## config.mk

```make
export PLATFORM = asap7
export DESIGN_NAME = if_fetch_stage
export DESIGN_NICKNAME = d
export VERILOG_FILES = /design/src/rtl/if_fetch_stage_pkg.sv /design/src/rtl/if_fetch_stage_if_id_reg.sv /design/src/rtl/if_fetch_stage.sv
export SDC_FILE = /design/constraint.sdc
export NUM_CORES = 1
export LEC_CHECK = 0
export ABC_AREA = 0
export BUFFER_PORTS_ARGS = -buffer_cell BUFx2_ASAP7_75t_R
export CAP_MARGIN = 15
export CELL_PAD_IN_SITES_DETAIL_PLACEMENT = 1
export CELL_PAD_IN_SITES_GLOBAL_PLACEMENT = 2
export CORE_ASPECT_RATIO = 0.9
export CORE_MARGIN = 1
export CORE_UTILIZATION = 39
export CORNER = TC
export DETAILED_ROUTE_END_ITERATION = 16
export PLACE_DENSITY = 0.86
export SETUP_SLACK_MARGIN = 5.0
export SYNTH_ARGS = -nofsm -noshare
export SYNTH_HDL_FRONTEND = slang
export SYNTH_SLANG_ARGS = --single-unit
export TNS_END_PERCENT = 30
```

## constraint.sdc

```tcl
# times in ps, capacitances in fF
create_clock -name clk -period 426 [get_ports clk]
set_input_delay 21.3 -clock clk [delete_from_list [all_inputs] [get_ports clk]]
set_output_delay 21.3 -clock clk [all_outputs]
set_load 2 [all_outputs]
```

## src/rtl/if_fetch_stage_pkg.sv

```systemverilog
// Shared fetch-stage definitions: FSM encoding, NOP word and IF/ID bundle widths.
package if_fetch_stage_pkg;

  localparam int unsigned IF_DATA_W   = 32;
  localparam int unsigned FETCH_CNT_W = 32;

  localparam logic [IF_DATA_W-1:0] IF_NOP_INSTR = 32'h0000_0000;

  typedef enum logic [1:0] {
    ST_REQ   = 2'd0,
    ST_HOLD  = 2'd1,
    ST_DRAIN = 2'd2
  } fetch_state_e;

  // IF/ID payload as seen by the ID stage.
  typedef struct packed {
    logic [IF_DATA_W-1:0] pc;
    logic [IF_DATA_W-1:0] pc4;
    logic [IF_DATA_W-1:0] instr;
    logic                 valid;
  } ifid_t;

endpackage

```

## src/rtl/if_fetch_stage_if_id_reg.sv

```systemverilog
// IF/ID pipeline register: load a new instruction, insert a bubble, or hold.
module if_id_reg
  import if_fetch_stage_pkg::*;
#(
  parameter int unsigned          DATA_W    = IF_DATA_W,
  parameter logic [DATA_W-1:0]    NOP_INSTR = DATA_W'(IF_NOP_INSTR)
) (
  input  logic              clk,
  input  logic              rst_n,
  input  logic              load_i,
  input  logic              bubble_i,
  input  logic [DATA_W-1:0] pc_i,
  input  logic [DATA_W-1:0] pc4_i,
  input  logic [DATA_W-1:0] instr_i,
  output logic [DATA_W-1:0] pc_o,
  output logic [DATA_W-1:0] pc4_o,
  output logic [DATA_W-1:0] instr_o,
  output logic              valid_o
);

  logic [DATA_W-1:0] pc_q, pc4_q, instr_q;
  logic              valid_q;

  // A bubble keeps the PC fields so the ID stage still sees a sane address.
  always_ff @(posedge clk or negedge rst_n) begin
    if (!rst_n) begin
      pc_q    <= '0;
      pc4_q   <= '0;
      instr_q <= NOP_INSTR;
      valid_q <= 1'b0;
    end else if (bubble_i) begin
      instr_q <= NOP_INSTR;
      valid_q <= 1'b0;
    end else if (load_i) begin
      pc_q    <= pc_i;
      pc4_q   <= pc4_i;
      instr_q <= instr_i;
      valid_q <= 1'b1;
    end
  end

  assign pc_o    = pc_q;
  assign pc4_o   = pc4_q;
  assign instr_o = instr_q;
  assign valid_o = valid_q;

endmodule

```

## src/rtl/if_fetch_stage.sv

```systemverilog
// Instruction-fetch stage: imem req/ack handshake, PC stall generation, flush
// handling (including draining a killed in-flight request) and the IF/ID register.
module if_fetch_stage
  import if_fetch_stage_pkg::*;
#(
  parameter int unsigned       DATA_W    = IF_DATA_W,
  parameter logic [DATA_W-1:0] NOP_INSTR = DATA_W'(IF_NOP_INSTR)
) (
  input  logic                   clk,
  input  logic                   reset,
  input  logic [DATA_W-1:0]      PC_i,
  input  logic                   ID_Stall,
  input  logic                   Flush,
  output logic                   imem_req,
  output logic [DATA_W-1:0]      imem_addr,
  input  logic                   imem_ack,
  input  logic [DATA_W-1:0]      imem_rdata,
  output logic                   PC_Stall,
  output logic [DATA_W-1:0]      IFID_PC,
  output logic [DATA_W-1:0]      IFID_PC4,
  output logic [DATA_W-1:0]      IFID_Instr,
  output logic                   IFID_Valid,
  output logic [FETCH_CNT_W-1:0] FetchCnt
);

  fetch_state_e            state_q, state_d;
  logic [DATA_W-1:0]       buf_pc_q, buf_pc_d;
  logic [DATA_W-1:0]       buf_instr_q, buf_instr_d;
  logic [DATA_W-1:0]       drain_addr_q, drain_addr_d;
  logic [FETCH_CNT_W-1:0]  fetch_cnt_q, fetch_cnt_d;

  logic                    req_c;
  logic [DATA_W-1:0]       addr_c;
  logic                    stall_c;
  logic                    ifid_load_c;
  logic                    ifid_bubble_c;
  logic [DATA_W-1:0]       ifid_pc_c;
  logic [DATA_W-1:0]       ifid_instr_c;
  logic [DATA_W-1:0]       ifid_pc4_c;

  always_ff @(posedge clk or negedge reset) begin
    if (!reset) begin
      state_q      <= ST_REQ;
      buf_pc_q     <= '0;
      buf_instr_q  <= NOP_INSTR;
      drain_addr_q <= '0;
      fetch_cnt_q  <= '0;
    end else begin
      state_q      <= state_d;
      buf_pc_q     <= buf_pc_d;
      buf_instr_q  <= buf_instr_d;
      drain_addr_q <= drain_addr_d;
      fetch_cnt_q  <= fetch_cnt_d;
    end
  end

  // Flush outranks ack and ID_Stall in every state.
  always_comb begin
    state_d       = state_q;
    buf_pc_d      = buf_pc_q;
    buf_instr_d   = buf_instr_q;
    drain_addr_d  = drain_addr_q;
    fetch_cnt_d   = fetch_cnt_q;
    req_c         = 1'b0;
    addr_c        = PC_i;
    stall_c       = 1'b1;
    ifid_load_c   = 1'b0;
    ifid_bubble_c = 1'b0;
    ifid_pc_c     = PC_i;
    ifid_instr_c  = imem_rdata;

    case (state_q)
      ST_REQ: begin
        req_c  = 1'b1;
        addr_c = PC_i;
        if (Flush) begin
          ifid_bubble_c = 1'b1;
          stall_c       = 1'b0;
          if (!imem_ack) begin
            drain_addr_d = PC_i;
            state_d      = ST_DRAIN;
          end
        end else if (imem_ack && !ID_Stall) begin
          ifid_load_c = 1'b1;
          fetch_cnt_d = fetch_cnt_q + FETCH_CNT_W'(1);
          stall_c     = 1'b0;
        end else if (imem_ack) begin
          buf_pc_d    = PC_i;
          buf_instr_d = imem_rdata;
          state_d     = ST_HOLD;
        end else if (!ID_Stall) begin
          ifid_bubble_c = 1'b1;
        end
      end

      ST_HOLD: begin
        addr_c = buf_pc_q;
        if (Flush) begin
          ifid_bubble_c = 1'b1;
          stall_c       = 1'b0;
          buf_pc_d      = '0;
          buf_instr_d   = NOP_INSTR;
          state_d       = ST_REQ;
        end else if (!ID_Stall) begin
          ifid_load_c  = 1'b1;
          ifid_pc_c    = buf_pc_q;
          ifid_instr_c = buf_instr_q;
          fetch_cnt_d  = fetch_cnt_q + FETCH_CNT_W'(1);
          stall_c      = 1'b0;
          state_d      = ST_REQ;
        end
      end

      ST_DRAIN: begin
        // Keep the killed request stable until memory acks it, then drop the data.
        req_c         = 1'b1;
        addr_c        = drain_addr_q;
        ifid_bubble_c = 1'b1;
        if (Flush) begin
          stall_c = 1'b0;
        end else if (imem_ack) begin
          state_d = ST_REQ;
        end
      end

      default: begin
        state_d = ST_REQ;
      end
    endcase
  end

  assign ifid_pc4_c = ifid_pc_c + DATA_W'(4);

  assign imem_req  = req_c;
  assign imem_addr = addr_c;
  assign PC_Stall  = stall_c;
  assign FetchCnt  = fetch_cnt_q;

  if_id_reg #(
    .DATA_W    (DATA_W),
    .NOP_INSTR (NOP_INSTR)
  ) u_if_id_reg (
    .clk      (clk),
    .rst_n    (reset),
    .load_i   (ifid_load_c),
    .bubble_i (ifid_bubble_c),
    .pc_i     (ifid_pc_c),
    .pc4_i    (ifid_pc4_c),
    .instr_i  (ifid_instr_c),
    .pc_o     (IFID_PC),
    .pc4_o    (IFID_PC4),
    .instr_o  (IFID_Instr),
    .valid_o  (IFID_Valid)
  );

endmodule

```

After elaboration in Yosys (flattened, before gate mapping)
Cells that the tools add are included.
- output and inout bits: 163
- flip-flop bits (word level): 227
- input bits: 69
- $add $sub $neg: 2
- bitwise operators: 2
- eq/ne operators: 15
- muxes and demuxes: 51
- reductions and logical operators: 11
- operators by type and width (operator ; count):
    2-to-1 mux 32 bit ; 19
    one-hot mux 32 bit (2 select lines) ; 4
    adder 32 x 1 -> 32 bit (second input constant) ; 1
    adder 32 x 3 -> 32 bit (second input constant) ; 1
    inequality test 2 bit (second input constant) ; 9
    2-to-1 mux 1 bit ; 16
    2-to-1 mux 2 bit ; 8
    inequality test 3 bit (second input constant) ; 4
    AND reduction 5 bit ; 2
    one-hot mux 1 bit (3 select lines) ; 2
    one-hot mux 2 bit (3 select lines) ; 1
    AND reduction 6 bit ; 1
    nonzero test 2 bit ; 2
    AND reduction 3 bit ; 1
    == test 2 x 1 -> 1 bit (second input constant) ; 1
    == test 2 bit (second input constant) ; 1
    zero test 2 bit ; 1
    NOT 1 bit ; 2
    one-hot mux 1 bit (2 select lines) ; 1
    AND reduction 2 bit ; 1
    OR reduction 2 bit ; 1
    logical AND 1 bit ; 1
    zero test 1 bit ; 1

Longest topological paths before layout
- depth after elaboration: 7
- depth in mapped cells: 9
- gate-level depth less buffers: 6

Hierarchy
From an unflattened synthesis, not the netlist that was laid out.
- cells, all modules: 1424
- area, all modules: 190.706 um^2
- by module, submodules not included (module ; instances ; cells each ; seq. area each (um^2) ; area each (um^2)):
    if_fetch_stage ; 1 ; 1004 ; 49.280 ; 127.867
    if_id_reg ; 1 ; 420 ; 36.771 ; 62.840

Worst setup path before layout
No wires, ideal clock.
- path type: reg2reg
- start: register state_q[0]
- end: register u_if_id_reg.pc4_q[23], in the netlist u_if_id_reg.pc4_o[23]
- required time: 417.5 ps
- setup slack: 69.5 ps
- cell stages (with the launch flop): 8
- arrival: 348.0 ps
- path through: DFFASRHQNx1 -> OR2x6 -> BUFx12f -> OR4x1 -> OA21x2 -> OR5x1 -> OR4x1 -> OA211x2
- longest elaborated chain between the ends: 4
- elaborated cells on any way between the ends: 9
- classes of those cells: add/sub: 1; eq/ne: 2; mux: 3; bitwise: 1; reduce/logical: 2
- RTL lines (element ; line ; text):
    start, declared ; if_fetch_stage.sv:26 ; fetch_state_e state_q, state_d;
    start signal, assigned ; if_fetch_stage.sv:49 ; state_q <= state_d;
    parallel branches: the longest is 4 deep, another holds adder 32 x 3 -> 32 bit ; -- ;
    end signal, assigned ; if_fetch_stage_if_id_reg.sv:36 ; pc4_q <= pc4_i;
    end, declared ; if_fetch_stage_if_id_reg.sv:21 ; logic [DATA_W-1:0] pc_q, pc4_q, instr_q;
Parallel ways; which one is timed is not known.
A chain may end at the register's enable or synchronous reset.

Final worst setup path
- start: register state_q[0]
- end: output imem_addr[5]
- longest elaborated chain between the ends: 2
- elaborated cells on any way between the ends: 3
- classes of those cells: eq/ne: 2; mux: 1
- RTL lines (element ; line ; text):
    == test 2 bit / == test 2 x 1 -> 1 bit (equally long branches) ; if_fetch_stage.sv:72 ; case (state_q)
    one-hot mux 32 bit (2 select lines) * ; if_fetch_stage.sv:72 ;
    end, declared ; if_fetch_stage.sv:15 ; output logic [DATA_W-1:0] imem_addr,
Every way passes the cells marked *; elsewhere a longest branch is shown, timed or not.

==> qor.yml <==
viasPerCell: 7.38
power_mw: 1.86
maxCapViolations: 0
ys.flop_type: "DFFASRHQNx1"
gp_congestion: 0.604
drt_iter0_drc: 334
rsz0062_at_grt: "false"
end_kind: "output port"
dr.pass1.iters: 4
relSlewSlack_pct: 52.7
htree_levels: 1
core_um2: 508
fin_crit_sh_pct: 95.5
synthXorXnorAreaFrac_pct: 3.25
drt-total-wl_um: 5650
critPathArrivalTime_ps: 385
worstMarginPinSlew_ps: 151
postCtsSetupBuffers: 0
yosys_warnings: 1
row_count: 79
cpMaxStageDelayCell: "DFFASRHQNx1"
synthAdderAreaFrac_pct: 0.0657
crit_path_start_kind: "flip-flop"
seqCellArea_um2: 85.3
clk_path_buf_depth: 3
synth_simple_gate_area_share_pct: 22.4
synth_area_um2: 200
die_h_um: 23.5
fmax_mhz: 2460
setup_viol: 0
ys_ff_latch: 225
synth_compound_area_share_pct: 22.4
crit_chain: "BUFx10, INVx3, BUFx3, NAND2x1, OA211x2, NOR2x1, BUFx2"
critPathMaxStageDelay_ps: 75
die_w_um: 25.9
grtUsageTotal_pct: 11.0
synthArstFlopShare_pct: 100
status: "complete, no violations"
start_util_pct: 39.3
synth_area_per_cell_um2: 0.138
hold_class: "input pin to flip-flop"
powerDensity_nw_per_um2: 7570
drt.antenna.violating_nets: 0
grt_pass1_wl_um: 8570
cts_tree: "done"
fin_skew_ps: 7.09
drc: 0
root_buffer: "BUFx8"
io_pins: 232
place_hpwl_um: 3940
fin_nets: 2085
n_fill_cell: 3440
final_common_cell: "BUFx2"
grt_pass1_vias: 14795
insertion_delay_ps: 85
crit_type: "flip-flop to output port"
dieArea_um2: 607
most-common-layout-cells: "BUFx2 (417), DFFASRHQNx1 (225), TIEHIx1 (225), INVx1 (205), AND2x2 (107)"
synth_cell_types: 42
portBuffers: 231
setup_tns_ps: 0
grt_max_degree: 70
layout-drive-gt1-share_pct: 41.3
area_growth_pct: 23.2
synthCells: 1445
p_leak_nw: 177
cts_sinks: 225
worst-endpoint-required_ps: 405
path_clk_slew_ps: 15
synth_comb_area_leader: "simple AND/OR/NAND/NOR gates"
cts_made_buffers: 16
slew_violations: 0
ys_seq_area_share_pct: 42.7
vias: 16122
overflow: 0
multi_input_area_um2: 96.2
crit_fanout: 56
vdd.ir_drop.worst_uv: 3030
wl_per_cell_um: 2.59
diodes: 0
period_needed_ps: 407
hold_violations: 0
[per-layer routing]
metal  vias to the layer above  routed length [um]  share of wire (%)  global-route usage, %
M7                           -                   0                  0                      0
M6                           0                   0                  0                      0
M5                           0                 162                2.9                   1.90
M4                         153                 535                9.5                   2.64
M3                         984                2590                 46                   21.1
M2                        9185                2360                 42                   28.5
M1                        5800                   -                  -                      -
[worst max-delay path, delay by kind of cell (launching register included)]
kind | cells | cell delay (ps)
buffers and inverters | 4 | 136
and+or+nand+nor | 2 | 31
AOI/OAI and AO/OA | 1 | 36
DFF | 1 | 75
[power by group]
group | total, mW | leakage [nW] | internal, mW | switching [mW]
registers | 0.717 | 37.1 | 0.642 | 0.0744
clock network | 0.544 | 9.90 | 0.306 | 0.238
logic | 0.603 | 130 | 0.292 | 0.311
[layout make-up]
cell class / count / area share (%)
repair buffers: 448 / 14.0
flip-flops and latches: 225 / 34.6
inverters: 209 / 3.75
multi-input cells: 891 / 39.1
clock inverters: 2 / 0.189
well taps: 158 / 1.87
clock buffers: 26 / 2.53
tie cells: 225 / 4.00
[metrics by stage]
| step | hold slack (ps) | cell area (um2) | util, % | std cells | setup WS (ps) |
|---|---|---|---|---|---|
| 3_5_place_dp | 36.8 | 226 | 44.5 | 1972 | 48.1 |
| 6_report | 2.68 | 246 | 48.5 | 2184 | 19.4 |
| 3_3_place_gp | 37.2 | 226 | 44.5 | 1972 | 50.2 |
| 4_1_cts | 0.104 | 246 | 48.5 | 2184 | 5.44 |
| 5_1_grt | 0.471 | 246 | 48.5 | 2184 | 5.70 |
| 2_1_floorplan | 0.137 | 210 | - | 1669 | 69.5 |
[flip-flops by register name, indices dropped and copies added, names as in the netlist]
name and count:
FetchCnt 32, buf_instr_q 32, buf_pc_q 32, drain_addr_q 32
u_if_id_reg.instr_o 32, u_if_id_reg.pc4_o 32, u_if_id_reg.pc_o 30, state_q 2
u_if_id_reg.valid_o 1
[path summary, 6_finish.rpt]
kind / start / endpoint / slack [ps] / depth (start not counted)
setup / recovery: state_q[0]$_DFFE_PN0P_ / imem_addr[5] / 19 / 7
hold / removal: PC_i[8] / drain_addr_q[8]$_DFFE_PN0P_ / 3 / 4
setup reg to reg: state_q[0]$_DFFE_PN0P_ / u_if_id_reg.pc4_o[19]$_DFFE_PN0P_ / 41 / 6
hold reg to reg: u_if_id_reg.pc_o[2]$_DFFE_PN0P_ / u_if_id_reg.pc_o[2]$_DFFE_PN0P_ / 58 / 1
max in group asynchronous: reset / buf_instr_q[27]$_DFFE_PN0P_ / 354 / 5
min in group asynchronous: reset / u_if_id_reg.pc4_o[18]$_DFFE_PN0P_ / 6 / 5
[cell families (layout without fill, tap and decap cells)]
kind of cell | Yosys count | after routing
fa+ha+maj | 1 | 1
buf+inv | 328 | 685
other cells | 1 | 225
xor+xnor | 40 | 40
flops | 225 | 225
simple gates | 484 | 484
compound gates | 366 | 366
[cells in the mapped netlist (4+ instances only)]
cell type / n / area [um2]
DFFASRHQNx1: 225 / 85.3
INVx1: 206 / 9.01
AND2x2: 107 / 9.36
BUFx2: 107 / 7.80
OA211x2: 106 / 12.4
NAND2x1: 103 / 9.01
NOR2x1: 81 / 7.09
AO22x1: 68 / 8.92
AO21x1: 64 / 5.60
OR3x1: 63 / 5.51
OA21x2: 50 / 5.10
OR4x1: 36 / 3.67
XNOR2x2: 33 / 5.29
OR5x1: 28 / 3.27
OR2x2: 24 / 2.10
AO31x2: 22 / 5.13
AOI21x1: 19 / 2.22
OAI21x1: 19 / 2.22
AND4x1: 18 / 1.84
BUFx3: 10 / 0.875
AND3x1: 9 / 0.787
NAND3x1: 6 / 0.962
OA31x2: 6 / 1.31
XNOR2x1: 6 / 1.05
AND5x1: 5 / 0.583
AOI22x1: 4 / 0.583
[repair_timing]
item | 4_1_cts | 5_1_grt
endpoints found under the hold margin | 174 | 0
setup endpoints to repair | 33 | 22
hold buffers | 184 | 0
Power figures use the tool's default switching activity.
